Note: the PDK is modified. The flow below ran on IHP SG13G2 with a modified .lib file, in which the cells' delays, pin capacitances and power were randomly rescaled. The results are therefore not those of the original IHP SG13G2. The other PDK files (.lef, .gds, wire RC) are unchanged.

File: src/rtl/wb_pkg.sv
// Shared widths and the buffered write entry for the writeback unit.
package wb_pkg;
   localparam int WB_DATA_W = 16;
   localparam int WB_ADDR_W = 3;
   localparam int NREG      = 2**WB_ADDR_W;

   typedef struct packed {
      logic [WB_ADDR_W-1:0] addr;
      logic [WB_DATA_W-1:0] data;
   } wb_entry_t;
endpackage

File: src/rtl/wb_if.sv
// Source handshakes, register-file write port and status for the writeback unit.
interface wb_if import wb_pkg::*; #(
   parameter int DATA_W = WB_DATA_W,
   parameter int ADDR_W = WB_ADDR_W,
   parameter int DEPTH  = 4
);
   localparam int CNT_W = $clog2(DEPTH) + 1;

   logic                  alu_valid;
   logic [ADDR_W-1:0]     alu_addr;
   logic [DATA_W-1:0]     alu_data;
   logic                  alu_ready;
   logic                  mem_valid;
   logic [ADDR_W-1:0]     mem_addr;
   logic [DATA_W-1:0]     mem_data;
   logic                  mem_ready;
   logic                  hold;
   logic [ADDR_W-1:0]     c_addr;
   logic [DATA_W-1:0]     ref_c;
   logic                  rwe;
   logic [2**ADDR_W-1:0]  pending;
   logic [CNT_W-1:0]      count;

   modport master (
      output alu_valid, alu_addr, alu_data, mem_valid, mem_addr, mem_data, hold,
      input  alu_ready, mem_ready, c_addr, ref_c, rwe, pending, count
   );

   modport slave (
      input  alu_valid, alu_addr, alu_data, mem_valid, mem_addr, mem_data, hold,
      output alu_ready, mem_ready, c_addr, ref_c, rwe, pending, count
   );
endinterface

File: src/rtl/wb_fifo.sv
// Power-of-two FIFO exposing every slot and its occupancy for address tracking.
module wb_fifo #(
   parameter  int WIDTH = 19,
   parameter  int DEPTH = 4,
   localparam int PTR_W = $clog2(DEPTH),
   localparam int CNT_W = PTR_W + 1
) (
   input  logic                        clk,
   input  logic                        rst_n,
   input  logic                        push,
   input  logic [WIDTH-1:0]            push_data,
   input  logic                        pop,
   output logic [WIDTH-1:0]            head,
   output logic                        full,
   output logic                        empty,
   output logic [CNT_W-1:0]            count,
   output logic [DEPTH-1:0][WIDTH-1:0] entries,
   output logic [DEPTH-1:0]            entry_valid
);
   logic [DEPTH-1:0][WIDTH-1:0] store;
   logic [PTR_W-1:0]            wr_ptr;
   logic [PTR_W-1:0]            rd_ptr;
   logic                        wr_en;
   logic                        rd_en;

   assign full  = (count == CNT_W'(DEPTH));
   assign empty = (count == '0);
   assign wr_en = push && !full;
   assign rd_en = pop && !empty;

   always_ff @(posedge clk) begin
      if (!rst_n) begin
         wr_ptr <= '0;
         rd_ptr <= '0;
         count  <= '0;
      end else begin
         if (wr_en) wr_ptr <= wr_ptr + 1'b1;
         if (rd_en) rd_ptr <= rd_ptr + 1'b1;
         count <= count + CNT_W'(wr_en) - CNT_W'(rd_en);
      end
   end

   // Payload needs no reset: every consumer qualifies it with occupancy.
   always_ff @(posedge clk) begin
      if (wr_en) store[wr_ptr] <= push_data;
   end

   assign head    = store[rd_ptr];
   assign entries = store;

   for (genvar i = 0; i < DEPTH; i++) begin : g_vld
      logic [PTR_W-1:0] off;
      assign off            = PTR_W'(i) - rd_ptr;
      assign entry_valid[i] = ({1'b0, off} < count);
   end
endmodule

File: src/rtl/writeback_unit.sv
// Arbitrates ALU and load results into an ordered buffer that drains to the register file.
module writeback_unit import wb_pkg::*; #(
   parameter int DATA_W = WB_DATA_W,
   parameter int ADDR_W = WB_ADDR_W,
   parameter int DEPTH  = 4
) (
   input logic clk,
   input logic rst_n,
   wb_if.slave bus
);
   localparam int CNT_W  = $clog2(DEPTH) + 1;
   localparam int W      = ADDR_W + DATA_W;
   localparam int NREG_L = 2**ADDR_W;

   logic                    last_mem;
   logic                    mem_win;
   logic                    alu_win;
   logic                    push;
   logic                    pop;
   logic [W-1:0]            push_data;
   logic [W-1:0]            head;
   logic                    full;
   logic                    empty;
   logic [CNT_W-1:0]        count_q;
   logic [DEPTH-1:0][W-1:0] entries;
   logic [DEPTH-1:0]        entry_valid;
   logic [NREG_L-1:0]       pend;

   // Contested cycles go to whichever source did not win the previous grant.
   assign mem_win       = bus.mem_valid && (!bus.alu_valid || !last_mem);
   assign alu_win       = bus.alu_valid && !mem_win;
   assign bus.mem_ready = rst_n && !full && mem_win;
   assign bus.alu_ready = rst_n && !full && alu_win;

   assign push      = bus.mem_ready || bus.alu_ready;
   assign push_data = bus.mem_ready ? {bus.mem_addr, bus.mem_data}
                                    : {bus.alu_addr, bus.alu_data};

   always_ff @(posedge clk) begin
      if (!rst_n) last_mem <= 1'b0;
      else if (push) last_mem <= bus.mem_ready;
   end

   wb_fifo #(.WIDTH(W), .DEPTH(DEPTH)) u_fifo (
      .clk         (clk),
      .rst_n       (rst_n),
      .push        (push),
      .push_data   (push_data),
      .pop         (pop),
      .head        (head),
      .full        (full),
      .empty       (empty),
      .count       (count_q),
      .entries     (entries),
      .entry_valid (entry_valid)
   );

   assign pop        = rst_n && !empty && !bus.hold;
   assign bus.rwe    = pop;
   assign bus.c_addr = empty ? '0 : head[W-1:DATA_W];
   assign bus.ref_c  = empty ? '0 : head[DATA_W-1:0];
   assign bus.count  = count_q;

   always_comb begin
      pend = '0;
      for (int i = 0; i < DEPTH; i++) begin
         if (entry_valid[i]) pend[entries[i][W-1:DATA_W]] = 1'b1;
      end
   end

   assign bus.pending = pend;
endmodule

File: src/flat_wrapper.sv
// flat-port wrapper written by rule: the top's interface ports become plain ports
module writeback_unit_flat import wb_pkg::*;
#(
   parameter int DATA_W = WB_DATA_W,
   parameter int ADDR_W = WB_ADDR_W,
   parameter int DEPTH  = 4
)
  (clk, rst_n, bus_alu_valid, bus_alu_addr, bus_alu_data, bus_mem_valid, bus_mem_addr, bus_mem_data, bus_hold, bus_alu_ready, bus_mem_ready, bus_c_addr, bus_ref_c, bus_rwe, bus_pending, bus_count);
  wb_if #(.DATA_W(DATA_W), .ADDR_W(ADDR_W), .DEPTH(DEPTH)) bus_i ();
  input logic clk;
  input logic rst_n;
  input wire logic [$bits(bus_i.alu_valid)-1:0] bus_alu_valid;
  input wire logic [$bits(bus_i.alu_addr)-1:0] bus_alu_addr;
  input wire logic [$bits(bus_i.alu_data)-1:0] bus_alu_data;
  input wire logic [$bits(bus_i.mem_valid)-1:0] bus_mem_valid;
  input wire logic [$bits(bus_i.mem_addr)-1:0] bus_mem_addr;
  input wire logic [$bits(bus_i.mem_data)-1:0] bus_mem_data;
  input wire logic [$bits(bus_i.hold)-1:0] bus_hold;
  output wire logic [$bits(bus_i.alu_ready)-1:0] bus_alu_ready;
  output wire logic [$bits(bus_i.mem_ready)-1:0] bus_mem_ready;
  output wire logic [$bits(bus_i.c_addr)-1:0] bus_c_addr;
  output wire logic [$bits(bus_i.ref_c)-1:0] bus_ref_c;
  output wire logic [$bits(bus_i.rwe)-1:0] bus_rwe;
  output wire logic [$bits(bus_i.pending)-1:0] bus_pending;
  output wire logic [$bits(bus_i.count)-1:0] bus_count;
  assign bus_i.alu_valid = bus_alu_valid;
  assign bus_i.alu_addr = bus_alu_addr;
  assign bus_i.alu_data = bus_alu_data;
  assign bus_i.mem_valid = bus_mem_valid;
  assign bus_i.mem_addr = bus_mem_addr;
  assign bus_i.mem_data = bus_mem_data;
  assign bus_i.hold = bus_hold;
  assign bus_alu_ready = bus_i.alu_ready;
  assign bus_mem_ready = bus_i.mem_ready;
  assign bus_c_addr = bus_i.c_addr;
  assign bus_ref_c = bus_i.ref_c;
  assign bus_rwe = bus_i.rwe;
  assign bus_pending = bus_i.pending;
  assign bus_count = bus_i.count;
  writeback_unit #(.DATA_W(DATA_W), .ADDR_W(ADDR_W), .DEPTH(DEPTH)) u_core (.clk(clk), .rst_n(rst_n), .bus(bus_i));
endmodule
File: config.mk
export PLATFORM = ihp-sg13g2
export DESIGN_NAME = writeback_unit_flat
export DESIGN_NICKNAME = d
export VERILOG_FILES = /design/src/rtl/wb_pkg.sv /design/src/rtl/wb_if.sv /design/src/rtl/wb_fifo.sv /design/src/rtl/writeback_unit.sv /design/src/flat_wrapper.sv
export SDC_FILE = /design/constraint.sdc
export NUM_CORES = 1
export LEC_CHECK = 0
export BUFFER_PORTS_ARGS = -buffer_cell sg13g2_buf_2
export CAP_MARGIN = 20
export CORE_MARGIN = 35
export CORE_UTILIZATION = 40
export DETAILED_ROUTE_END_ITERATION = 8
export LIB_FILES = /design/modified/sg13g2_stdcell_typ_1p20V_25C.lib
export SLEW_MARGIN = 20
export SYNTH_ARGS = -nofsm -noshare
export SYNTH_HDL_FRONTEND = slang
export SYNTH_HIERARCHICAL = 1
export SYNTH_SLANG_ARGS = --single-unit
export TNS_END_PERCENT = 20
File: constraint.sdc
create_clock -name clk -period 3.5 [get_ports clk]
set_clock_uncertainty 0.1 [all_clocks]
set_input_delay 0.35 -clock clk [delete_from_list [all_inputs] [get_ports clk]]
set_output_delay 0.35 -clock clk [all_outputs]
set_load 0.005 [all_outputs]
File: ihp-sg13g2_excerpts/config.mk
# From ihp-sg13g2/config.mk (excerpt)
# The design's config.mk overrides what is set with ?=.
export DONT_USE_CELLS += \
sg13g2_lgcp_1 \
sg13g2_sighold \
sg13g2_slgcp_1 \
sg13g2_dfrbp_2
export IO_PLACER_V ?= Metal2
export IO_PLACER_H ?= Metal3
export CORE_MARGIN ?= 17.5
export PLACE_DENSITY ?= 0.65
export MIN_ROUTING_LAYER    ?= Metal2
export MAX_ROUTING_LAYER    ?= Metal5
File: ihp-sg13g2_excerpts/tech.lef
# From ihp-sg13g2/lef/sg13g2_tech.lef (excerpt)
LAYER Metal2
  TYPE ROUTING ;
  DIRECTION VERTICAL ;
  PITCH 0.48 ;
  WIDTH 0.20 ;
END Metal2
LAYER Metal3
  TYPE ROUTING ;
  DIRECTION HORIZONTAL ;
  PITCH 0.42 ;
  WIDTH 0.20 ;
END Metal3
LAYER Metal4
  TYPE ROUTING ;
  DIRECTION VERTICAL ;
  PITCH 0.48 ;
  WIDTH 0.20 ;
END Metal4
LAYER Metal5
  TYPE ROUTING ;
  DIRECTION HORIZONTAL ;
  PITCH 0.42 ;
  WIDTH 0.20 ;
END Metal5
# From ihp-sg13g2/lef/sg13g2_stdcell.lef (excerpt)
SITE CoreSite
  CLASS CORE ;
  SIZE 0.48 BY 3.78 ;
END CoreSite
File: ihp-sg13g2_excerpts/setRC.tcl
# From ihp-sg13g2/setRC.tcl (excerpt)
# kohm/um and pF/um, for estimates until the routed wires are extracted.
set_layer_rc -layer Metal2 -resistance 2.53519E-03 -capacitance 1.69121E-04
set_layer_rc -layer Metal3 -resistance 1.54329E-03 -capacitance 1.82832E-04
set_layer_rc -layer Metal4 -resistance 6.31424E-04 -capacitance 1.66454E-04
set_layer_rc -layer Metal5 -resistance 6.84051E-04 -capacitance 8.57431E-05
set_wire_rc -signal -resistance 2.07259E-03 -capacitance 1.73072E-04
set_wire_rc -clock -resistance 2.48603E-03 -capacitance 1.44812E-04
File: ihp-sg13g2_excerpts/modified/cells.lib
/* Modified .lib (not the original IHP SG13G2 values) */
/* An excerpt, not the whole library; the values are the modified ones that the flow read. It holds,
   for a selection of cell families, the type with the most instances after synthesis of the first
   run. It also covers part of the worst setup path after synthesis of the first run. Delay tables
   are given for some arcs of that path, cut to the rows and columns near its slews and loads. The
   other tables are samples, cut to their first index points. Everything else is left out. */
/* /design/modified/sg13g2_stdcell_typ_1p20V_25C.lib (modified) */
library (sg13g2_stdcell_typ_1p20V_25C) {
  delay_model : table_lookup;
  capacitive_load_unit (1,pf);
  leakage_power_unit : "1pW";
  time_unit : "1ns";
  voltage_unit : "1V";
  input_threshold_pct_fall : 50;
  input_threshold_pct_rise : 50;
  nom_voltage : 1.2;
  output_threshold_pct_fall : 50;
  output_threshold_pct_rise : 50;
  slew_lower_threshold_pct_fall : 20;
  slew_lower_threshold_pct_rise : 20;
  slew_upper_threshold_pct_fall : 80;
  slew_upper_threshold_pct_rise : 80;
  power_lut_template (POWER_7x7ds1) {
    variable_1 : input_transition_time;
    variable_2 : total_output_net_capacitance;
  }
  lu_table_template (TIMING_DELAY_7x7ds1) {
    variable_1 : input_net_transition;
    variable_2 : total_output_net_capacitance;
  }
  power_lut_template (passive_POWER_7x1ds1) {
    variable_1 : input_transition_time;
  }
  cell (sg13g2_a22oi_1) {
    area : 10.8486;
    cell_leakage_power : 140.254;
    pin (Y) {
      direction : "output";
      function : "!((A1*A2)+(B1*B2))";
      timing () {
        related_pin : "A1";
        timing_sense : negative_unate;
        timing_type : combinational;
        cell_rise (TIMING_DELAY_7x7ds1) {
          index_1 ("0.0186, 0.0966, 0.174");
          index_2 ("0.001, 0.0234");
          values ( \
            "0.0324452, 0.11133", \
            "0.0492168, 0.131314", \
            "0.0591903, 0.147947" \
          );
        }
      }
    }
    pin (A1) {
      direction : "input";
      capacitance : 0.00440713;
      rise_capacitance : 0.00437441;
      fall_capacitance : 0.00443984;
    }
    pin (A2) {
      direction : "input";
      capacitance : 0.00439588;
      rise_capacitance : 0.00446883;
      fall_capacitance : 0.00432295;
    }
    pin (B1) {
      direction : "input";
      capacitance : 0.00431378;
      rise_capacitance : 0.00450857;
      fall_capacitance : 0.00411899;
    }
    pin (B2) {
      direction : "input";
      capacitance : 0.00428185;
      rise_capacitance : 0.00437188;
      fall_capacitance : 0.00419184;
    }
  }
  cell (sg13g2_and2_1) {
    area : 9.072;
    cell_leakage_power : 121.097;
    pin (X) {
      direction : "output";
      function : "(A*B)";
      timing () {
        related_pin : "A";
        timing_sense : positive_unate;
        timing_type : combinational;
        cell_rise (TIMING_DELAY_7x7ds1) {
          index_1 ("0.0186, 0.0966, 0.174");
          index_2 ("0.001, 0.0234");
          values ( \
            "0.0722643, 0.147239", \
            "0.107351, 0.183387", \
            "0.130376, 0.207313" \
          );
        }
      }
    }
    pin (A) {
      direction : "input";
      capacitance : 0.00272054;
      rise_capacitance : 0.00272248;
      fall_capacitance : 0.00271859;
    }
    pin (B) {
      direction : "input";
      capacitance : 0.00271365;
      rise_capacitance : 0.00277077;
      fall_capacitance : 0.00265653;
    }
  }
  cell (sg13g2_buf_1) {
    area : 7.2576;
    cell_leakage_power : 99.2853;
    pin (X) {
      direction : "output";
      function : "A";
      timing () {
        related_pin : "A";
        timing_sense : positive_unate;
        timing_type : combinational;
        cell_rise (TIMING_DELAY_7x7ds1) {
          index_1 ("0.0186, 0.0966, 0.174");
          index_2 ("0.0234, 0.039");
          values ( \
            "0.0761079, 0.104868", \
            "0.0984905, 0.127298", \
            "0.112714, 0.141466" \
          );
        }
      }
    }
    pin (A) {
      direction : "input";
      capacitance : 0.00287451;
      rise_capacitance : 0.00291177;
      fall_capacitance : 0.00283724;
    }
  }
  cell (sg13g2_dfrbpq_1) {
    area : 48.9888;
    cell_leakage_power : 454.359;
    pin (Q) {
      direction : "output";
      function : "IQ";
      timing () {
        related_pin : "CLK";
        timing_sense : non_unate;
        timing_type : rising_edge;
        cell_rise (TIMING_DELAY_7x7ds1) {
          index_1 ("0.0186, 0.0966");
          index_2 ("0.001, 0.0234");
          values ( \
            "0.109418, 0.155089", \
            "0.135718, 0.181791" \
          );
        }
      }
    }
    pin (CLK) {
      direction : "input";
      capacitance : 0.00390525;
      rise_capacitance : 0.00418678;
      fall_capacitance : 0.00357679;
      internal_power () {
        rise_power (passive_POWER_7x1ds1) {
          index_1 ("0.0186, 0.0966");
          values ( \
            "0.00938978, 0.00906142" \
          );
        }
      }
    }
    pin (D) {
      direction : "input";
      capacitance : 0.00200166;
      rise_capacitance : 0.00198744;
      fall_capacitance : 0.00201591;
    }
    pin (RESET_B) {
      direction : "input";
      capacitance : 0.00717219;
      rise_capacitance : 0.00718619;
      fall_capacitance : 0.00716052;
    }
    ff (IQ,IQN) {
      clear : "RESET_B'";
      clocked_on : "CLK";
      next_state : "D";
    }
  }
  cell (sg13g2_inv_1) {
    area : 5.4432;
    cell_leakage_power : 64.2633;
    pin (Y) {
      direction : "output";
      function : "!(A)";
      timing () {
        related_pin : "A";
        timing_sense : negative_unate;
        timing_type : combinational;
        cell_rise (TIMING_DELAY_7x7ds1) {
          index_1 ("0.0186, 0.0966");
          index_2 ("0.001, 0.0234");
          values ( \
            "0.0121332, 0.0500892", \
            "0.0235017, 0.0751536" \
          );
        }
      }
    }
    pin (A) {
      direction : "input";
      capacitance : 0.00278143;
      rise_capacitance : 0.00283162;
      fall_capacitance : 0.00273124;
    }
  }
  cell (sg13g2_mux2_1) {
    area : 18.144;
    cell_leakage_power : 165.047;
    pin (X) {
      direction : "output";
      function : "(!S*A0)+(S*A1)";
      timing () {
        related_pin : "A1";
        timing_sense : positive_unate;
        timing_type : combinational;
        cell_fall (TIMING_DELAY_7x7ds1) {
          index_1 ("0.0186, 0.0966, 0.174");
          index_2 ("0.001, 0.0234");
          values ( \
            "0.0727451, 0.128826", \
            "0.0965063, 0.153328", \
            "0.114524, 0.17294" \
          );
        }
      }
      internal_power () {
        related_pin : "S";
        rise_power (POWER_7x7ds1) {
          index_1 ("0.0186, 0.0966");
          index_2 ("0.001, 0.0234");
          values ( \
            "0.00953061, 0.00993024", \
            "0.0094347, 0.00981407" \
          );
        }
      }
    }
    pin (A0) {
      direction : "input";
      capacitance : 0.00364252;
      rise_capacitance : 0.00369814;
      fall_capacitance : 0.00358688;
    }
    pin (A1) {
      direction : "input";
      capacitance : 0.00377884;
      rise_capacitance : 0.00383424;
      fall_capacitance : 0.00372344;
    }
    pin (S) {
      direction : "input";
      capacitance : 0.00661591;
      rise_capacitance : 0.00667653;
      fall_capacitance : 0.00655528;
    }
  }
  cell (sg13g2_nand3_1) {
    area : 9.072;
    cell_leakage_power : 71.4915;
    pin (Y) {
      direction : "output";
      function : "!(A*B*C)";
      timing () {
        related_pin : "B";
        timing_sense : negative_unate;
        timing_type : combinational;
        cell_rise (TIMING_DELAY_7x7ds1) {
          index_1 ("0.0186, 0.0966");
          index_2 ("0.001, 0.0234");
          values ( \
            "0.0292418, 0.0921643", \
            "0.0564765, 0.135059" \
          );
        }
      }
    }
    pin (A) {
      direction : "input";
      capacitance : 0.00308135;
      rise_capacitance : 0.00311984;
      fall_capacitance : 0.00304287;
    }
    pin (B) {
      direction : "input";
      capacitance : 0.00322015;
      rise_capacitance : 0.00333295;
      fall_capacitance : 0.00310735;
    }
    pin (C) {
      direction : "input";
      capacitance : 0.00318771;
      rise_capacitance : 0.00331727;
      fall_capacitance : 0.00305816;
    }
  }
  cell (sg13g2_nor2b_1) {
    area : 9.072;
    cell_leakage_power : 78.1548;
    pin (Y) {
      direction : "output";
      function : "!(A+!B_N)";
      timing () {
        related_pin : "B_N";
        timing_sense : positive_unate;
        timing_type : combinational;
        cell_rise (TIMING_DELAY_7x7ds1) {
          index_1 ("0.0186, 0.0966");
          index_2 ("0.001, 0.0234, 0.039");
          values ( \
            "0.069015, 0.195071, 0.281274", \
            "0.101212, 0.227506, 0.313974" \
          );
        }
      }
      internal_power () {
        related_pin : "B_N";
        rise_power (POWER_7x7ds1) {
          index_1 ("0.0186, 0.0966");
          index_2 ("0.001, 0.0234, 0.039");
          values ( \
            "0.00353633, 0.00367189, 0.00366221", \
            "0.00345558, 0.0036291, 0.00370503" \
          );
        }
      }
    }
    pin (A) {
      direction : "input";
      capacitance : 0.00304042;
      rise_capacitance : 0.00311728;
      fall_capacitance : 0.00296356;
    }
    pin (B_N) {
      direction : "input";
      capacitance : 0.00235657;
      rise_capacitance : 0.00238798;
      fall_capacitance : 0.00232517;
    }
  }
  cell (sg13g2_o21ai_1) {
    area : 9.072;
    cell_leakage_power : 102.578;
    pin (Y) {
      direction : "output";
      function : "!((A1+A2)*B1)";
      timing () {
        related_pin : "A2";
        timing_sense : negative_unate;
        timing_type : combinational;
        cell_fall (TIMING_DELAY_7x7ds1) {
          index_1 ("0.0966, 0.174, 0.3294");
          index_2 ("0.001, 0.0234");
          values ( \
            "0.0656939, 0.177178", \
            "0.0790349, 0.207535", \
            "0.0948169, 0.256419" \
          );
        }
      }
    }
    pin (A1) {
      direction : "input";
      capacitance : 0.00458531;
      rise_capacitance : 0.00471128;
      fall_capacitance : 0.00445933;
    }
    pin (A2) {
      direction : "input";
      capacitance : 0.00454322;
      rise_capacitance : 0.00479745;
      fall_capacitance : 0.00428898;
    }
    pin (B1) {
      direction : "input";
      capacitance : 0.0043651;
      rise_capacitance : 0.00448748;
      fall_capacitance : 0.00424271;
    }
  }
  cell (sg13g2_or2_1) {
    area : 9.072;
    cell_leakage_power : 83.8734;
    pin (X) {
      direction : "output";
      function : "(A+B)";
      timing () {
        related_pin : "A";
        timing_sense : positive_unate;
        timing_type : combinational;
        cell_rise (TIMING_DELAY_7x7ds1) {
          index_1 ("0.0186, 0.0966");
          index_2 ("0.001, 0.0234");
          values ( \
            "0.0366384, 0.0795216", \
            "0.0607948, 0.104018" \
          );
        }
      }
    }
    pin (A) {
      direction : "input";
      capacitance : 0.00232062;
      rise_capacitance : 0.00231174;
      fall_capacitance : 0.0023295;
    }
    pin (B) {
      direction : "input";
      capacitance : 0.00215929;
      rise_capacitance : 0.00220802;
      fall_capacitance : 0.00211055;
    }
  }
  cell (sg13g2_tiehi) {
    area : 7.2576;
    cell_leakage_power : 59.8081;
    pin (L_HI) {
      direction : "output";
      function : "1";
    }
  }
  cell (sg13g2_xnor2_1) {
    area : 14.5152;
    cell_leakage_power : 97.3835;
    pin (Y) {
      direction : "output";
      function : "!(A^B)";
      timing () {
        related_pin : "A";
        timing_sense : non_unate;
        timing_type : combinational;
        cell_rise (TIMING_DELAY_7x7ds1) {
          index_1 ("0.0186, 0.0966, 0.174");
          index_2 ("0.001, 0.0234");
          values ( \
            "0.0386212, 0.132355", \
            "0.0581758, 0.155194", \
            "0.0703235, 0.174921" \
          );
        }
      }
    }
    pin (A) {
      direction : "input";
      capacitance : 0.00798294;
      rise_capacitance : 0.00803007;
      fall_capacitance : 0.00793581;
    }
    pin (B) {
      direction : "input";
      capacitance : 0.0072254;
      rise_capacitance : 0.00725565;
      fall_capacitance : 0.00719515;
    }
  }
}
# results with the modified .lib
# Word level (Yosys, flattened, before mapping)

Index checks and enable logic that the tools add are counted.

Input bits: 43
Output and inout bits: 33
Register bits after elaboration: 84

Bitwise gates (word level): 3
Equal/unequal tests: 1
$add $sub $neg: 8
Reduce and logical (&&, ||, !) cells: 23
Mux-type cells: 20
$lt $le $gt $ge: 15

Operators by type and width:

| kind                                                                                 | number |
|---|---|
| 76-bit bitwise mux                                                                   | 1 |
| 19-bit 2-to-1 mux                                                                    | 3 |
| 19-bit binary-select mux with 2-bit select                                           | 1 |
| 19-bit demux with 2-bit select                                                       | 1 |
| 8-bit 2-to-1 mux                                                                     | 4 |
| 8-bit OR                                                                             | 3 |
| 3-bit by 4-bit < comparator with 1-bit output (second input constant)                | 4 |
| 16-bit 2-to-1 mux                                                                    | 1 |
| 1-bit logical AND                                                                    | 14 |
| 1-bit demux with 3-bit select                                                        | 4 |
| 3-bit by 1-bit greater-or-equal comparator with 1-bit output (second input constant) | 4 |
| 2-bit by 3-bit < comparator with 1-bit output                                        | 4 |
| 1-bit logical NOT                                                                    | 6 |
| 2-bit by 3-bit < comparator with 1-bit output (second input constant)                | 2 |
| 2-bit by 1-bit adder with 2-bit output (second input constant)                       | 2 |
| 1-bit 2-to-1 mux                                                                     | 4 |
| 1-bit by 2-bit subtractor with 2-bit output (first input constant)                   | 2 |
| 2-bit subtractor (first input constant)                                              | 2 |
| 3-bit by 1-bit adder with 3-bit output                                               | 1 |
| 3-bit == test (second input constant)                                                | 1 |
| 3-bit logical NOT                                                                    | 1 |
| 3-bit 2-to-1 mux                                                                     | 1 |
| 3-bit by 1-bit subtractor with 3-bit output                                          | 1 |
| 2-bit by 1-bit greater-or-equal comparator with 1-bit output (second input constant) | 1 |
| 1-bit logical OR                                                                     | 2 |

# Depth between registers and ports, before layout

Gate-level depths: netlist of the first run.

Word-level depth: 11
Depth in mapped cells: 11

# By module

The synthesis of the first run kept the hierarchy.

Modules (own cells, without submodules):

| module         | seq. area each (um^2) | instances | cells each | area an instance (um^2) |
|---|---|---|---|---|
| wb_fifo        | 4066.1                | 1         | 254        | 6974.6 |
| writeback_unit | 49.0                  | 1         | 106        | 1200.6 |

# Least setup slack after synthesis of the first run

No wires, ideal clock.

Path type: register -> output
Start: register u_core.u_fifo.count[0]
End: output port bus_pending[6]
Data arrival time: 0.879 ns
Cell stages (with the launch flop): 8
Setup slack: 2.171 ns
Cells stage by stage: dfrbpq_1 buf_1 o21ai_1 mux2_1 o21ai_1 nor2b_1 nand3_1 nand3_1

Word-level cells in the longest chain between the ends: 8

RTL lines:

| item                                            | RTL line             | RTL |
|---|---|---|
| start: declaration                              | wb_fifo.sv:16        | `output logic [CNT_W-1:0] count,` |
| start signal: assignment                        | wb_fifo.sv:39        | `count <= count + CNT_W'(wr_en) - CNT_W'(rd_en);` |
| 2-bit by 3-bit < comparator with 1-bit output * | wb_fifo.sv:54        | `assign entry_valid[i] = ({1'b0, off} < count);` |
| named net u_core.entry_valid[0]                 | writeback_unit.sv:26 | `logic [DEPTH-1:0] entry_valid;` |
| 8-bit 2-to-1 mux *                              | writeback_unit.sv:67 | `if (entry_valid[i]) pend[entries[i][W-1:DATA_W]] = 1'b1;` |
| 8-bit OR (no line)                              | --                   |  |
| 8-bit 2-to-1 mux *                              | writeback_unit.sv:67 |  |
| 8-bit OR (no line)                              | --                   |  |
| 8-bit 2-to-1 mux *                              | writeback_unit.sv:67 |  |
| 8-bit OR (no line)                              | --                   |  |
| 8-bit 2-to-1 mux *                              | writeback_unit.sv:67 |  |
| end: declaration                                | flat_wrapper.sv:24   | `output wire logic [$bits(bus_i.pending)-1:0] bus_pending;` |

The timed path passes the listed nets; every way through them passes the cells marked *.

# Worst setup path after layout of the first run

Start: register u_core.u_fifo.count[0]
End: register u_core.u_fifo.store (netlist bit u_core/u_fifo/entries[72])

Word-level cells in the longest chain between the ends: 6

RTL lines:

| item                                        | RTL line                                   | RTL |
|---|---|---|
| 3-bit == test *                             | wb_fifo.sv:26                              | `assign full = (count == CNT_W'(DEPTH));` |
| named net u_core.full                       | writeback_unit.sv:22                       | `logic full;` |
| 1-bit logical NOT *                         | writeback_unit.sv:32, writeback_unit.sv:33 |  |
| 1-bit logical AND *                         | writeback_unit.sv:32, writeback_unit.sv:33 |  |
| 1-bit logical AND, on equally long branches | writeback_unit.sv:32, writeback_unit.sv:33 |  |
| 1-bit logical OR *                          | writeback_unit.sv:35                       | `assign push = bus.mem_ready \|\| bus.alu_ready;` |
| named net u_core.push                       | writeback_unit.sv:18                       | `logic push;` |
| 1-bit logical AND *                         | wb_fifo.sv:28                              | `assign wr_en = push && !full;` |
| end signal: indexed assignment              | wb_fifo.sv:45                              | `if (wr_en) store[wr_ptr] <= push_data;` |
| end: declaration                            | wb_fifo.sv:20                              | `logic [DEPTH-1:0][WIDTH-1:0] store;` |

Marked as above.
A chain may end at the register's enable or synchronous reset.

# Use of the excerpt's cells after synthesis of the first run

Cells by type:

| cell             | number | area (um^2) |
|---|---|---|
| mux2_1           | 98     | 1778.1 |
| dfrbpq_1         | 84     | 4115.1 |
| nor2b_1          | 35     | 317.5 |
| a22oi_1          | 13     | 141.0 |
| nand3_1          | 11     | 99.8 |
| and2_1           | 9      | 81.6 |
| o21ai_1          | 8      | 72.6 |
| buf_1            | 8      | 58.1 |
| inv_1            | 8      | 43.5 |
| or2_1            | 4      | 36.3 |
| xnor2_1          | 3      | 43.5 |
| tiehi            | 2      | 14.5 |
| other types (18) | 77     | 1373.5 |
| total            | 360    | 8175.2 |

# Cell delays on the worst setup path before layout of the first run

No wires, ideal clock.

Path type: register -> output
Launch clock arrival: 0.0000 ns

Arcs:

| cell     | pins     | edges        | input slew (ns) | fanout | load capacitance (pF) | arc delay (ns) | output arrival (ns) |
|---|---|---|---|---|---|---|---|
| dfrbpq_1 | CLK to Q | rise to rise | 0.0000          | 4      | 0.0132                | 0.1280         | 0.1280 |
| buf_1    | A to X   | rise to rise | 0.0449          | 10     | 0.0367                | 0.1081         | 0.2362 |
| o21ai_1  | A2 to Y  | rise to fall | 0.1038          | 2      | 0.0074                | 0.0995         | 0.3356 |
| mux2_1   | A1 to X  | fall to fall | 0.0720          | 1      | 0.0043                | 0.0973         | 0.4329 |
| o21ai_1  | A2 to Y  | fall to rise | 0.0300          | 2      | 0.0051                | 0.0965         | 0.5294 |
| nor2b_1  | B_N to Y | rise to rise | 0.0936          | 4      | 0.0164                | 0.1870         | 0.7164 |
| nand3_1  | C to Y   | rise to fall | 0.1469          | 1      | 0.0031                | 0.1067         | 0.8231 |
| nand3_1  | B to Y   | fall to rise | 0.0598          | 1      | 0.0050                | 0.0563         | 0.8794 |

Data arrival time: 0.8794 ns
Required time: 3.0500 ns
Setup slack: 2.1706 ns

# results with the modified .lib
==> parameters.txt, run 1 <==
Parameter                              Value

Critical path
  Worst path arrival time    1.94 ns
  Crit path buffers/inverters    2
  Cell seen most often among critical-path stages    sg13g2_o21ai_1
  Classification of the worst setup path    register to register
  Crit. End Element    register
  Largest stage delay on the critical path    0.60 ns
  Data required time at the worst endpoint    3.52 ns
  Critical Path, Cell by Cell    or2_1 -> nor2_1 -> nor2b_2 -> o21ai_1 -> inv_1 -> o21ai_1 -> nor3_1 -> buf_1 -> mux2_1
  Library cell contributing the largest single delay on the critical path    sg13g2_nor3_1
  Crit-path leading delay family    simple AND/OR/NAND/NOR gates
  Maximum fanout encountered on the critical timing path    8
  Crit path launch type    register

Timing
  Max-fanout violation count    1
  Setup repair after global routing missed its margin    no
  Worst path setup slack after routing    1.59 ns
  Max Clock Freq    between 500 and 600 MHz
  Summed negative setup slack over all endpoints    0 ns
  Final Max Tran Viols    0
  Hold violation count in the final report    0
  Time the worst path needs with I/O delays and setup    1.91 ns
  Final setup violation count    0
  Final clock period utilization by the worst path    0.547
  Relative max-transition margin    0.710
  Worst Max-Slew Pin Slew    0.728 ns

Floorplan
  Core footprint    about 20000 µm²
  Tap cells    0
  Die Outline Area    between 40000 and 50000 µm²
  FP Rows    37
  Die height    ~210 µm
  Die Wd    around 210 µm
  Number of primary I/O pins    76
  Initial Util    0.410

Power
  Power density over the cells    304 nW/µm²
  Worst-case vdd ir drop    0.00371 V
  Leakage power summed over all cells    664 nW

Synthesis
  Dominant combinational cell family by area after synthesis    multiplexers
  Sequential cell area fraction in the yosys report    0.503
  Count of different cell masters after synthesis    30
  Average instance area after synthesis    22.7 µm²
  Simple-gate area share of the yosys netlist    0.106
  Flip-flop and latch count after synthesis    84
  Multiplexer fraction of the synthesized cell area    0.306
  Xor/xnor cell area share of the yosys netlist    0.00533
  Combined area of all synthesized cells    8180 µm²
  Compound-gate portion of the synthesized area    0.0352
  Synth warnings    5
  Post-synthesis instance total    between 300 and 400

Clock network
  Max H-tree Level    4
  TritonCTS clock tree    done
  Number of buffers inserted by post-CTS setup repair    0
  Worst-path clk slew    0.02 ns
  Number of CTS-inserted buffers    17
  Longest Clk Path Bufs    2
  Post_cts resized    0
  Cell at the root of the clock tree    sg13g2_buf_8
  Post-CTS Hold Fix Bufs    0
  Later-pin clock latency in the skew report    0.21 ns
  # clock sinks    84

Route
  Routed wire length on Metal4    189 µm
  Detailed router's first-iteration violation count    130
  Wire length after detailed routing    16.8 mm
  Number of routed nets with antenna violations    0
  DR DRC count    0
  Metal3 wire len    7.63 mm
  TritonRoute pass-1 iters    4
  Vias per cell    5.76
  Via count    3185
  Sum of routed wire segments on Metal2    approximately 9 mm
  Routed length per placed instance    30.4 µm

Cells and area
  Area added between synthesis and finish    25.7%
  Most common library cell in the layout ignoring fill and taps    sg13g2_mux2_1
  Fraction of final layout cells sized beyond drive strength 1    0.193
  Post-route non-filler standard cell count    553
  Commonest non-fill, non-tap cells in the layout    sg13g2_mux2_1, sg13g2_dfrbpq_1, sg13g2_tiehi
  Nets    586
  Filler Cell Count    1101
  Diodes inserted    0

Placement
  Last weighted congestion value of the routability-driven placer    ~0.53
  Half-perimeter wire length after detailed placement    13.3 mm
  Dpl ws    1.46 ns
  Port buffer count    75
  Placed Cells incl. Taps    524

Min path
  Class of the tightest hold or removal check    register to register

Run status
  Outcome    finished, violations left
  Violations in the final reports    max-fanout violations

Global route
  Vias in the first global route    3380
  First-pass GRT wire length    25.2 mm
  Global route overflow    0
  Global routing usage summed across all routing layers    0.0496
  Maximum number of pins on one net before global-route repair    17
  Number of antenna violations at the first check in global routing    0

Flow run
  Maximum capacitance violations    0
[synth_stat cells (all sizes together)]
cell type	n	area (µm²)
mux2	98	1780
nand2	11	79.8
o21ai	8	72.6
and2	9	81.6
inv	9	50.8
nor2	11	79.8
or4	1	14.5
a221oi	2	29.0
dfrbpq	84	4120
nand4	3	32.7
nand2b	2	18.1
and3	2	25.4
nand3	11	99.8
mux4	19	724
a22oi	13	141
nor3	5	45.4
a21oi	5	45.4
xnor2	3	43.5
or2	4	36.3
nor2b	36	330
tiehi	2	14.5
buf	20	292
nand3b	2	25.4
[flip-flops by register name, summed over array words and instances (netlist names)]
signal,count
u_core/last_mem,1
u_core/u_fifo/count,3
u_core/u_fifo/entries,76
u_core/u_fifo/rd_ptr,2
u_core/u_fifo/wr_ptr,2
[final timing paths]
path | start | end | slack [ns] | cells after the start
hold / removal | u_core/last_mem$_SDFFE_PN0P_ | u_core/last_mem$_SDFFE_PN0P_ | 0.12 | 2
hold reg to reg | u_core/last_mem$_SDFFE_PN0P_ | u_core/last_mem$_SDFFE_PN0P_ | 0.12 | 2
setup / recovery | u_core/u_fifo/count[0]$_SDFF_PN0_ | u_core/u_fifo/entries[72]$_DFFE_PP_ | 1.59 | 9
setup reg to reg | u_core/u_fifo/count[0]$_SDFF_PN0_ | u_core/u_fifo/entries[72]$_DFFE_PP_ | 1.59 | 9
[tightest hold or removal path, stage by stage (launching register included)]
cell and delay (ns):
sg13g2_dfrbpq_1 0.12, sg13g2_inv_1 0.03, sg13g2_a221oi_1 0.04
[per-stage QoR]
step / hold slack, ns / utilization / instance area [µm²] / power, mW
floorplan: 0.0984 / - / 8770 / 1.83
global placement: 0.106 / 0.469 / 9360 / 1.93
detailed placement: 0.112 / 0.469 / 9360 / 1.95
CTS: 0.117 / 0.516 / 10300 / 3.15
global route: 0.125 / 0.516 / 10300 / 3.24
finish: 0.118 / 0.516 / 10300 / 3.13
[cell type report]
cell class	count	area, µm²	share of cell area
sequential	84	4120	0.400
multi-input combinational	245	3700	0.360
clock buffer	29	924	0.0898
timing repair buffer	102	876	0.0853
tie	84	610	0.0593
inverter	9	50.8	0.00494
[per-layer routing]
layer,share of wire,vias to the layer above,GRT usage
Metal1,-,1680,-
Metal2,0.53,1454,0.122
Metal3,0.45,51,0.0801
Metal4,0.011,0,0.0000956
Metal5,0,-,0
[report_power, final]
group	internal (mW)	total (mW)	switching, mW
Combinational	0.251	0.405	0.153
Clock	0.787	1.19	0.399
Sequential	1.40	1.54	0.132
Total	2.44	3.13	0.685
[cells by family (layout without fill, tap and decap cells)]
kind of cell	count (synthesis)	after routing
other	2	84
XOR/XNOR	3	3
flip-flops	84	84
buffers and inverters	29	140
AO/OA/AOI/OAI	28	28
multiplexers	117	117
AND/OR/NAND/NOR	97	97
No activity file was read; power rests on OpenSTA's default activity.
==> run 2: changes to the inputs <==
==> constraint.sdc (replaced) <==
create_clock -name clk -period 1.6 [get_ports clk]
set_clock_uncertainty 0.1 [all_clocks]
set_input_delay 0.16 -clock clk [delete_from_list [all_inputs] [get_ports clk]]
set_output_delay 0.16 -clock clk [all_outputs]
set_load 0.005 [all_outputs]
# results with the modified .lib
==> parameters.txt, run 2 (synthesis gave the netlist of run 1 again) <==
Parameter                              Value

Critical path
  Capture point of the worst reg-to-reg path    u_core/u_fifo/entries[16]$_DFFE_PP_ (was u_core/u_fifo/entries[72]$_DFFE_PP_)
  Crit. End Element    primary output (was register)
  Data required time at the worst endpoint    1.34 ns (was 3.52 ns)
  Largest stage delay on the critical path    0.21 ns (was 0.60 ns)
  Reg-to-reg setup timing slack    0.15 ns (was 1.59 ns)
  Classification of the worst setup path    register to primary output (was register to register)
  Library cell contributing the largest single delay on the critical path    sg13g2_nor2b_2 (was sg13g2_nor3_1)
  Critical Path, Cell by Cell    o21ai_1 -> mux2_1 -> o21ai_1 -> nor2b_2 -> nand3_1 -> nand3_1 -> buf_2 (was or2_1 -> nor2_1 -> nor2b_2 -> o21ai_1 -> inv_1 -> o21ai_1 -> nor3_1 -> buf_1 -> mux2_1)
  End of the critical path    bus_pending[6] (was u_core/u_fifo/entries[72]$_DFFE_PP_)
  Maximum fanout encountered on the critical timing path    8 (unchanged)
  Worst r2r src    u_core/u_fifo/count[1]$_SDFF_PN0_ (was u_core/u_fifo/count[0]$_SDFF_PN0_)
  Worst path arrival time    1.23 ns (was 1.94 ns)
  Origin of the worst setup path    u_core/u_fifo/rd_ptr[0]$_SDFFE_PN0P_ (was u_core/u_fifo/count[0]$_SDFF_PN0_)
  Cells on worst reg2reg path    10 (was 9)
  Crit path launch type    register (unchanged)

Run status
  Outcome    finished, violations left (unchanged)
  Violations in the final reports    max-fanout violations (unchanged)

Clock network
  Number of buffers inserted by post-CTS setup repair    0 (unchanged)
  TritonCTS clock tree    done (unchanged)
  Cell at the root of the clock tree    sg13g2_buf_8 (unchanged)
  Worst-path clk slew    0.02 ns (about the same)
  Max H-tree Level    4 (unchanged)
  # clock sinks    84 (unchanged)
  Later-pin clock latency in the skew report    0.21 ns (about the same)
  Number of CTS-inserted buffers    17 (unchanged)
  Longest Clk Path Bufs    2 (unchanged)

Power
  Worst-case vdd ir drop    0.00898 V (was 0.00371 V)
  Power density over the cells    657 nW/µm² (was 304 nW/µm²)
  Leakage power summed over all cells    662 nW (was 664 nW)

Route
  Wire length after detailed routing    16.3 mm (was 16.8 mm)
  Number of routed nets with antenna violations    0 (unchanged)
  Routed length per placed instance    29.1 µm (was 30.4 µm)
  Vias per cell    5.66 (was 5.76)
  Metal3 wire len    7.10 mm (was 7.63 mm)
  Sum of routed wire segments on Metal2    9.00 mm (was 8.99 mm)
  Routed wire length on Metal4    242 µm (was 189 µm)
  DR DRC count    0 (unchanged)
  TritonRoute pass-1 iters    4 (unchanged)
  Via count    3174 (was 3185)
  Detailed router's first-iteration violation count    130 (unchanged)

Cells and area
  Fraction of final layout cells sized beyond drive strength 1    0.214 (was 0.193)
  Most common library cell in the layout ignoring fill and taps    sg13g2_mux2_1 (unchanged)
  Area added between synthesis and finish    27.3% (was 25.7%)
  Finished Cell Area    10400 µm² (was 10300 µm²)
  Nets    594 (was 586)
  Diodes inserted    0 (unchanged)
  Post-route non-filler standard cell count    561 (was 553)
  Commonest non-fill, non-tap cells in the layout    sg13g2_mux2_1, sg13g2_dfrbpq_1, sg13g2_tiehi (unchanged)
  Fin util    0.522 (was 0.516)
  Sequential cell area    4120 µm² (unchanged)
  Filler Cell Count    1085 (was 1101)
  Largest register FFs    76 (unchanged)
  Multi-input logic area    3710 µm² (was 3700 µm²)

Global route
  Number of antenna violations at the first check in global routing    0 (unchanged)
  Global route overflow    0 (unchanged)
  Maximum number of pins on one net before global-route repair    17 (unchanged)
  Global routing usage summed across all routing layers    0.0488 (was 0.0496)
  Vias in the first global route    3383 (was 3380)
  First-pass GRT wire length    24.5 mm (was 25.2 mm)

Timing
  Summed negative setup slack over all endpoints    0 ns (unchanged)
  WHS    0.0916 ns (was 0.118 ns)
  Time the worst path needs with I/O delays and setup    roughly 1.5 ns
  Setup repair after global routing missed its margin    yes (was no)
  Hold violation count in the final report    0 (unchanged)
  Max Clock Freq    672 MHz
  Final Max Tran Viols    0 (unchanged)
  Relative max-transition margin    0.869 (was 0.710)
  Final setup violation count    0 (unchanged)
  Final clock period utilization by the worst path    0.930
  Worst Max-Slew Pin Slew    0.328 ns (was 0.728 ns)
  Max-fanout violation count    1 (unchanged)

Placement
  Placed Cells incl. Taps    530 (was 524)
  Half-perimeter wire length after detailed placement    13.1 mm (was 13.3 mm)
  Last weighted congestion value of the routability-driven placer    0.514 (was 0.534)
  Port buffer count    75 (unchanged)
  Total cell area at the placement stage    9440 µm² (was 9360 µm²)

Floorplan
  Die height    213 µm (unchanged)
  Initial Util    0.410 (unchanged)
  FP Rows    37 (unchanged)
  Core footprint    19900 µm² (unchanged)
  Number of primary I/O pins    76 (unchanged)
  Die Wd    213 µm (unchanged)
  Die Outline Area    45400 µm² (unchanged)
  Tap cells    0 (unchanged)

Min path
  Class of the tightest hold or removal check    input port to register (was register to register)

Flow run
  Maximum capacitance violations    0 (unchanged)
## run 2: area by class of cell
type | instances | area share
Sequential cell | 84 | 0.395
Tie cell | 84 | 0.0586
Multi-Input combinational cell | 245 | 0.357
Inverter | 9 | 0.00488
Clock buffer | 29 | 0.0887
Timing Repair Buffer | 110 | 0.0959
## run 2: metal layers
metal   part of all wire  track usage
Metal5                 0            0
Metal4             0.015            0
Metal3              0.43       0.0779
Metal2              0.55        0.122
## run 2: worst min-delay path by stage
| stage | from | to | slack, ns | cells past startpoint |
|---|---|---|---|---|
| floorplan | u_core/last_mem$_SDFFE_PN0P_ | u_core/last_mem$_SDFFE_PN0P_ | 0.1 | 2 |
| global placement | u_core/last_mem$_SDFFE_PN0P_ | u_core/last_mem$_SDFFE_PN0P_ | 0.11 | 2 |
| detailed placement | u_core/last_mem$_SDFFE_PN0P_ | u_core/last_mem$_SDFFE_PN0P_ | 0.11 | 2 |
| CTS | bus_mem_data[14] | u_core/u_fifo/entries[52]$_DFFE_PP_ | 0.08 | 3 |
| global route | bus_alu_data[2] | u_core/u_fifo/entries[21]$_DFFE_PP_ | 0.07 | 3 |
| finish | rst_n | u_core/u_fifo/count[1]$_SDFF_PN0_ | 0.09 | 4 |
## run 2: through the flow
stage          setup slack [ns]  power, mW
5_1_grt                 -0.0304       7.10
3_3_place_gp              0.212       4.23
2_1_floorplan             0.307       3.99
6_report                  0.112       6.84
4_1_cts                  0.0232       6.88
3_5_place_dp              0.134       4.26
## run 2: power by group
part	switching, mW	internal, mW
Combinational	0.336	0.560
Clock	0.869	1.72
Sequential	0.280	3.07
Total	1.48	5.35
## run 2: critical path, delay by kind of cell, from the launching register on
family                 cells  cell delay, ns
AND/OR/NAND/NOR            3            0.38
flip-flops                 1            0.18
multiplexers               1            0.11
buffers and inverters      1            0.06
AO/OA/AOI/OAI              2            0.29
## run 2: repair_timing
item | 4_1_cts | 5_1_grt
endpoints found under the hold margin | 1 | 0
hold buffers | 2 | 0
setup endpoints to repair | 0 | 13
gates resized for setup | 0 | 3
==> run 3: changes to the inputs <==
--- a/config.mk
+++ b/config.mk
@@ -5,7 +5,7 @@
 export SDC_FILE = /design/constraint.sdc
 export NUM_CORES = 1
 export LEC_CHECK = 0
-export BUFFER_PORTS_ARGS = -buffer_cell sg13g2_buf_2
+export BUFFER_PORTS_ARGS = -buffer_cell sg13g2_buf_4
 export CAP_MARGIN = 20
 export CORE_MARGIN = 35
 export CORE_UTILIZATION = 40
# results with the modified .lib
==> parameters.txt, run 3 (synthesis gave the netlist of run 1 again) <==
Parameter                              Value

Run status
  Outcome    finished, violations left (unchanged)
  Violations in the final reports    max-fanout violations (unchanged)

Floorplan
  Die Outline Area    45400 µm² (unchanged)
  Die height    213 µm (unchanged)
  Initial Util    0.410 (unchanged)
  FP Rows    37 (unchanged)
  Tap cells    0 (unchanged)
  Die Wd    213 µm (unchanged)
  Core footprint    19900 µm² (unchanged)
  Number of primary I/O pins    76 (unchanged)

Power
  Switching portion of total power    0.215 (was 0.217)
  Net switching power    1.48 mW (about the same)
  Share of total power in the clock network    0.375 (was 0.379)
  Worst-case vdd ir drop    0.0107 V (was 0.00898 V)
  Combinational share of power    0.137 (was 0.131)
  Cell-internal power    5.39 mW (was 5.35 mW)
  Power density over the cells    638 nW/µm² (was 657 nW/µm²)
  Leakage power summed over all cells    648 nW (was 662 nW)
  Power share of the sequential group    0.489 (was 0.490)

Cells and area
  Area added between synthesis and finish    31.7% (was 27.3%)
  Nets    592 (was 594)
  Largest register FFs    76 (unchanged)
  Most common library cell in the layout ignoring fill and taps    sg13g2_mux2_1 (unchanged)
  Filler Cell Count    1054 (was 1085)
  Fin util    0.540 (was 0.522)
  Commonest non-fill, non-tap cells in the layout    sg13g2_mux2_1, sg13g2_buf_4, sg13g2_dfrbpq_1, sg13g2_tiehi, sg13g2_nor2b_1 (was sg13g2_mux2_1, sg13g2_dfrbpq_1, sg13g2_tiehi)
  Diodes inserted    0 (unchanged)
  Fraction of final layout cells sized beyond drive strength 1    0.209 (was 0.214)

Global route
  Maximum number of pins on one net before global-route repair    17 (unchanged)
  Number of antenna violations at the first check in global routing    0 (unchanged)
  First-pass GRT wire length    24.9 mm (was 24.5 mm)
  Global routing usage summed across all routing layers    0.0489 (was 0.0488)
  Global route overflow    0 (unchanged)
  Vias in the first global route    3445 (was 3383)

Flow run
  Maximum capacitance violations    0 (unchanged)

Clock network
  TritonCTS clock tree    done (unchanged)
  Cell at the root of the clock tree    sg13g2_buf_8 (unchanged)
  Longest Clk Path Bufs    2 (unchanged)
  Later-pin clock latency in the skew report    0.20 ns (was 0.21 ns)
  Max H-tree Level    4 (unchanged)
  Worst-path clk slew    0.02 ns (about the same)
  # clock sinks    84 (unchanged)
  Number of CTS-inserted buffers    17 (unchanged)

Timing
  Final Max Tran Viols    0 (unchanged)
  Hold violation count in the final report    0 (unchanged)
  Max Clock Freq    675 MHz (was 672 MHz)
  Worst Max-Slew Pin Slew    0.322 ns (was 0.328 ns)
  Summed negative setup slack over all endpoints    0 ns (unchanged)
  Setup repair after global routing missed its margin    no (was yes)
  Final setup violation count    0 (unchanged)
  Relative max-transition margin    0.872 (was 0.869)
  Time the worst path needs with I/O delays and setup    1.48 ns (was 1.49 ns)
  Final clock period utilization by the worst path    0.926 (was 0.930)
  WHS    0.0981 ns (was 0.0916 ns)
  Max-fanout violation count    1 (unchanged)

Critical path
  Origin of the worst setup path    u_core/u_fifo/count[0]$_SDFF_PN0_ (was u_core/u_fifo/rd_ptr[0]$_SDFFE_PN0P_)
  Crit. End Element    primary output (unchanged)
  Crit path launch type    register (unchanged)
  Cells on worst reg2reg path    10 (unchanged)
  Classification of the worst setup path    register to primary output (unchanged)
  Reg-to-reg setup timing slack    0.17 ns (was 0.15 ns)
  Capture point of the worst reg-to-reg path    u_core/u_fifo/entries[57]$_DFFE_PP_ (was u_core/u_fifo/entries[16]$_DFFE_PP_)
  Worst path arrival time    1.22 ns (was 1.23 ns)
  Data required time at the worst endpoint    1.34 ns (about the same)
  End of the critical path    bus_ref_c[0] (was bus_pending[6])
  Maximum fanout encountered on the critical timing path    8 (unchanged)
  Worst r2r src    u_core/u_fifo/count[1]$_SDFF_PN0_ (unchanged)

Route
  Detailed router's first-iteration violation count    118 (was 130)
  Wire length after detailed routing    16.5 mm (was 16.3 mm)
  Routed length per placed instance    29.4 µm (was 29.1 µm)
  TritonRoute pass-1 iters    4 (unchanged)
  DR DRC count    0 (unchanged)
  Via count    3145 (was 3174)
  Number of routed nets with antenna violations    0 (unchanged)
  Vias per cell    5.63 (was 5.66)

Placement
  Half-perimeter wire length after detailed placement    13.1 mm (about the same)
  Last weighted congestion value of the routability-driven placer    0.519 (was 0.514)
  Port buffer count    75 (unchanged)

Min path
  Class of the tightest hold or removal check    input port to register (unchanged)
[run 3: changes by cell type in the layout (fill, tap and decap cells not counted), sizes merged]
cell  previous run  this run
buf            137       135
[run 3: how the worst min path moves through the flow]
stage	endpoint	startpoint	depth (start not counted)	slack, ns
2_1_floorplan	u_core/last_mem$_SDFFE_PN0P_	u_core/last_mem$_SDFFE_PN0P_	2	0.1
3_3_place_gp	u_core/last_mem$_SDFFE_PN0P_	u_core/last_mem$_SDFFE_PN0P_	2	0.11
3_5_place_dp	u_core/last_mem$_SDFFE_PN0P_	u_core/last_mem$_SDFFE_PN0P_	2	0.11
4_1_cts	u_core/u_fifo/rd_ptr[0]$_SDFFE_PN0P_	rst_n	4	0.09
5_1_grt	u_core/u_fifo/entries[51]$_DFFE_PP_	bus_alu_data[13]	3	0.08
6_report	u_core/u_fifo/rd_ptr[0]$_SDFFE_PN0P_	rst_n	4	0.1
[run 3: worst max-delay path: stages (launching register included)]
cell	delay (ns)
sg13g2_dfrbpq_1	0.15
sg13g2_buf_1	0.10
sg13g2_nor3_1	0.16
sg13g2_buf_2	0.12
sg13g2_buf_1	0.12
sg13g2_buf_1	0.10
sg13g2_buf_1	0.12
sg13g2_nor2b_1	0.09
sg13g2_buf_4	0.06
[run 3: per-layer routing]
metal   part of all wire  wire length [µm]  vias to the layer above  global-route usage
Metal5                 0                 0                        -                   0
Metal2              0.55              8970                     1398               0.121
Metal4             0.014               231                        0            0.000382
Metal1                 -                 -                     1700                   -
Metal3              0.44              7250                       47              0.0785
[run 3: cell type report]
type,instances,area (µm²),share of cell area
Clock buffer,29,924,0.0858
Inverter,9,50.8,0.00472
Multi-Input combinational cell,245,3710,0.344
Sequential cell,84,4120,0.382
Tie cell,84,610,0.0566
Timing Repair Buffer,108,1360,0.127
[run 3: per-stage QoR]
stage / setup WS, ns / area, µm² / power, mW / instances
finish: 0.118 / 10800 / 6.87 / 559
global route: 0.00169 / 10800 / 7.12 / 559
CTS: 0.0184 / 10800 / 6.92 / 559
detailed placement: 0.174 / 9810 / 4.31 / 528
global placement: 0.238 / 9810 / 4.28 / 528
floorplan: 0.307 / 8770 / 3.99 / 442
[run 3: power by group through the flow]
stage          Sequential [mW]  Combinational [mW]  Clock, mW
6_report                  3.36               0.939       2.58
5_1_grt                   3.41                1.02       2.69
4_1_cts                   3.36               0.946       2.61
3_5_place_dp              3.38               0.935          0
3_3_place_gp              3.36               0.919          0
2_1_floorplan             3.27               0.723          0
[run 3: repair_timing]
action                     CTS  global route
gates resized for setup      0             3
setup buffers                0             0
hold buffers                 2             0
hold endpoints to repair     1             0
setup endpoints to repair    0             6
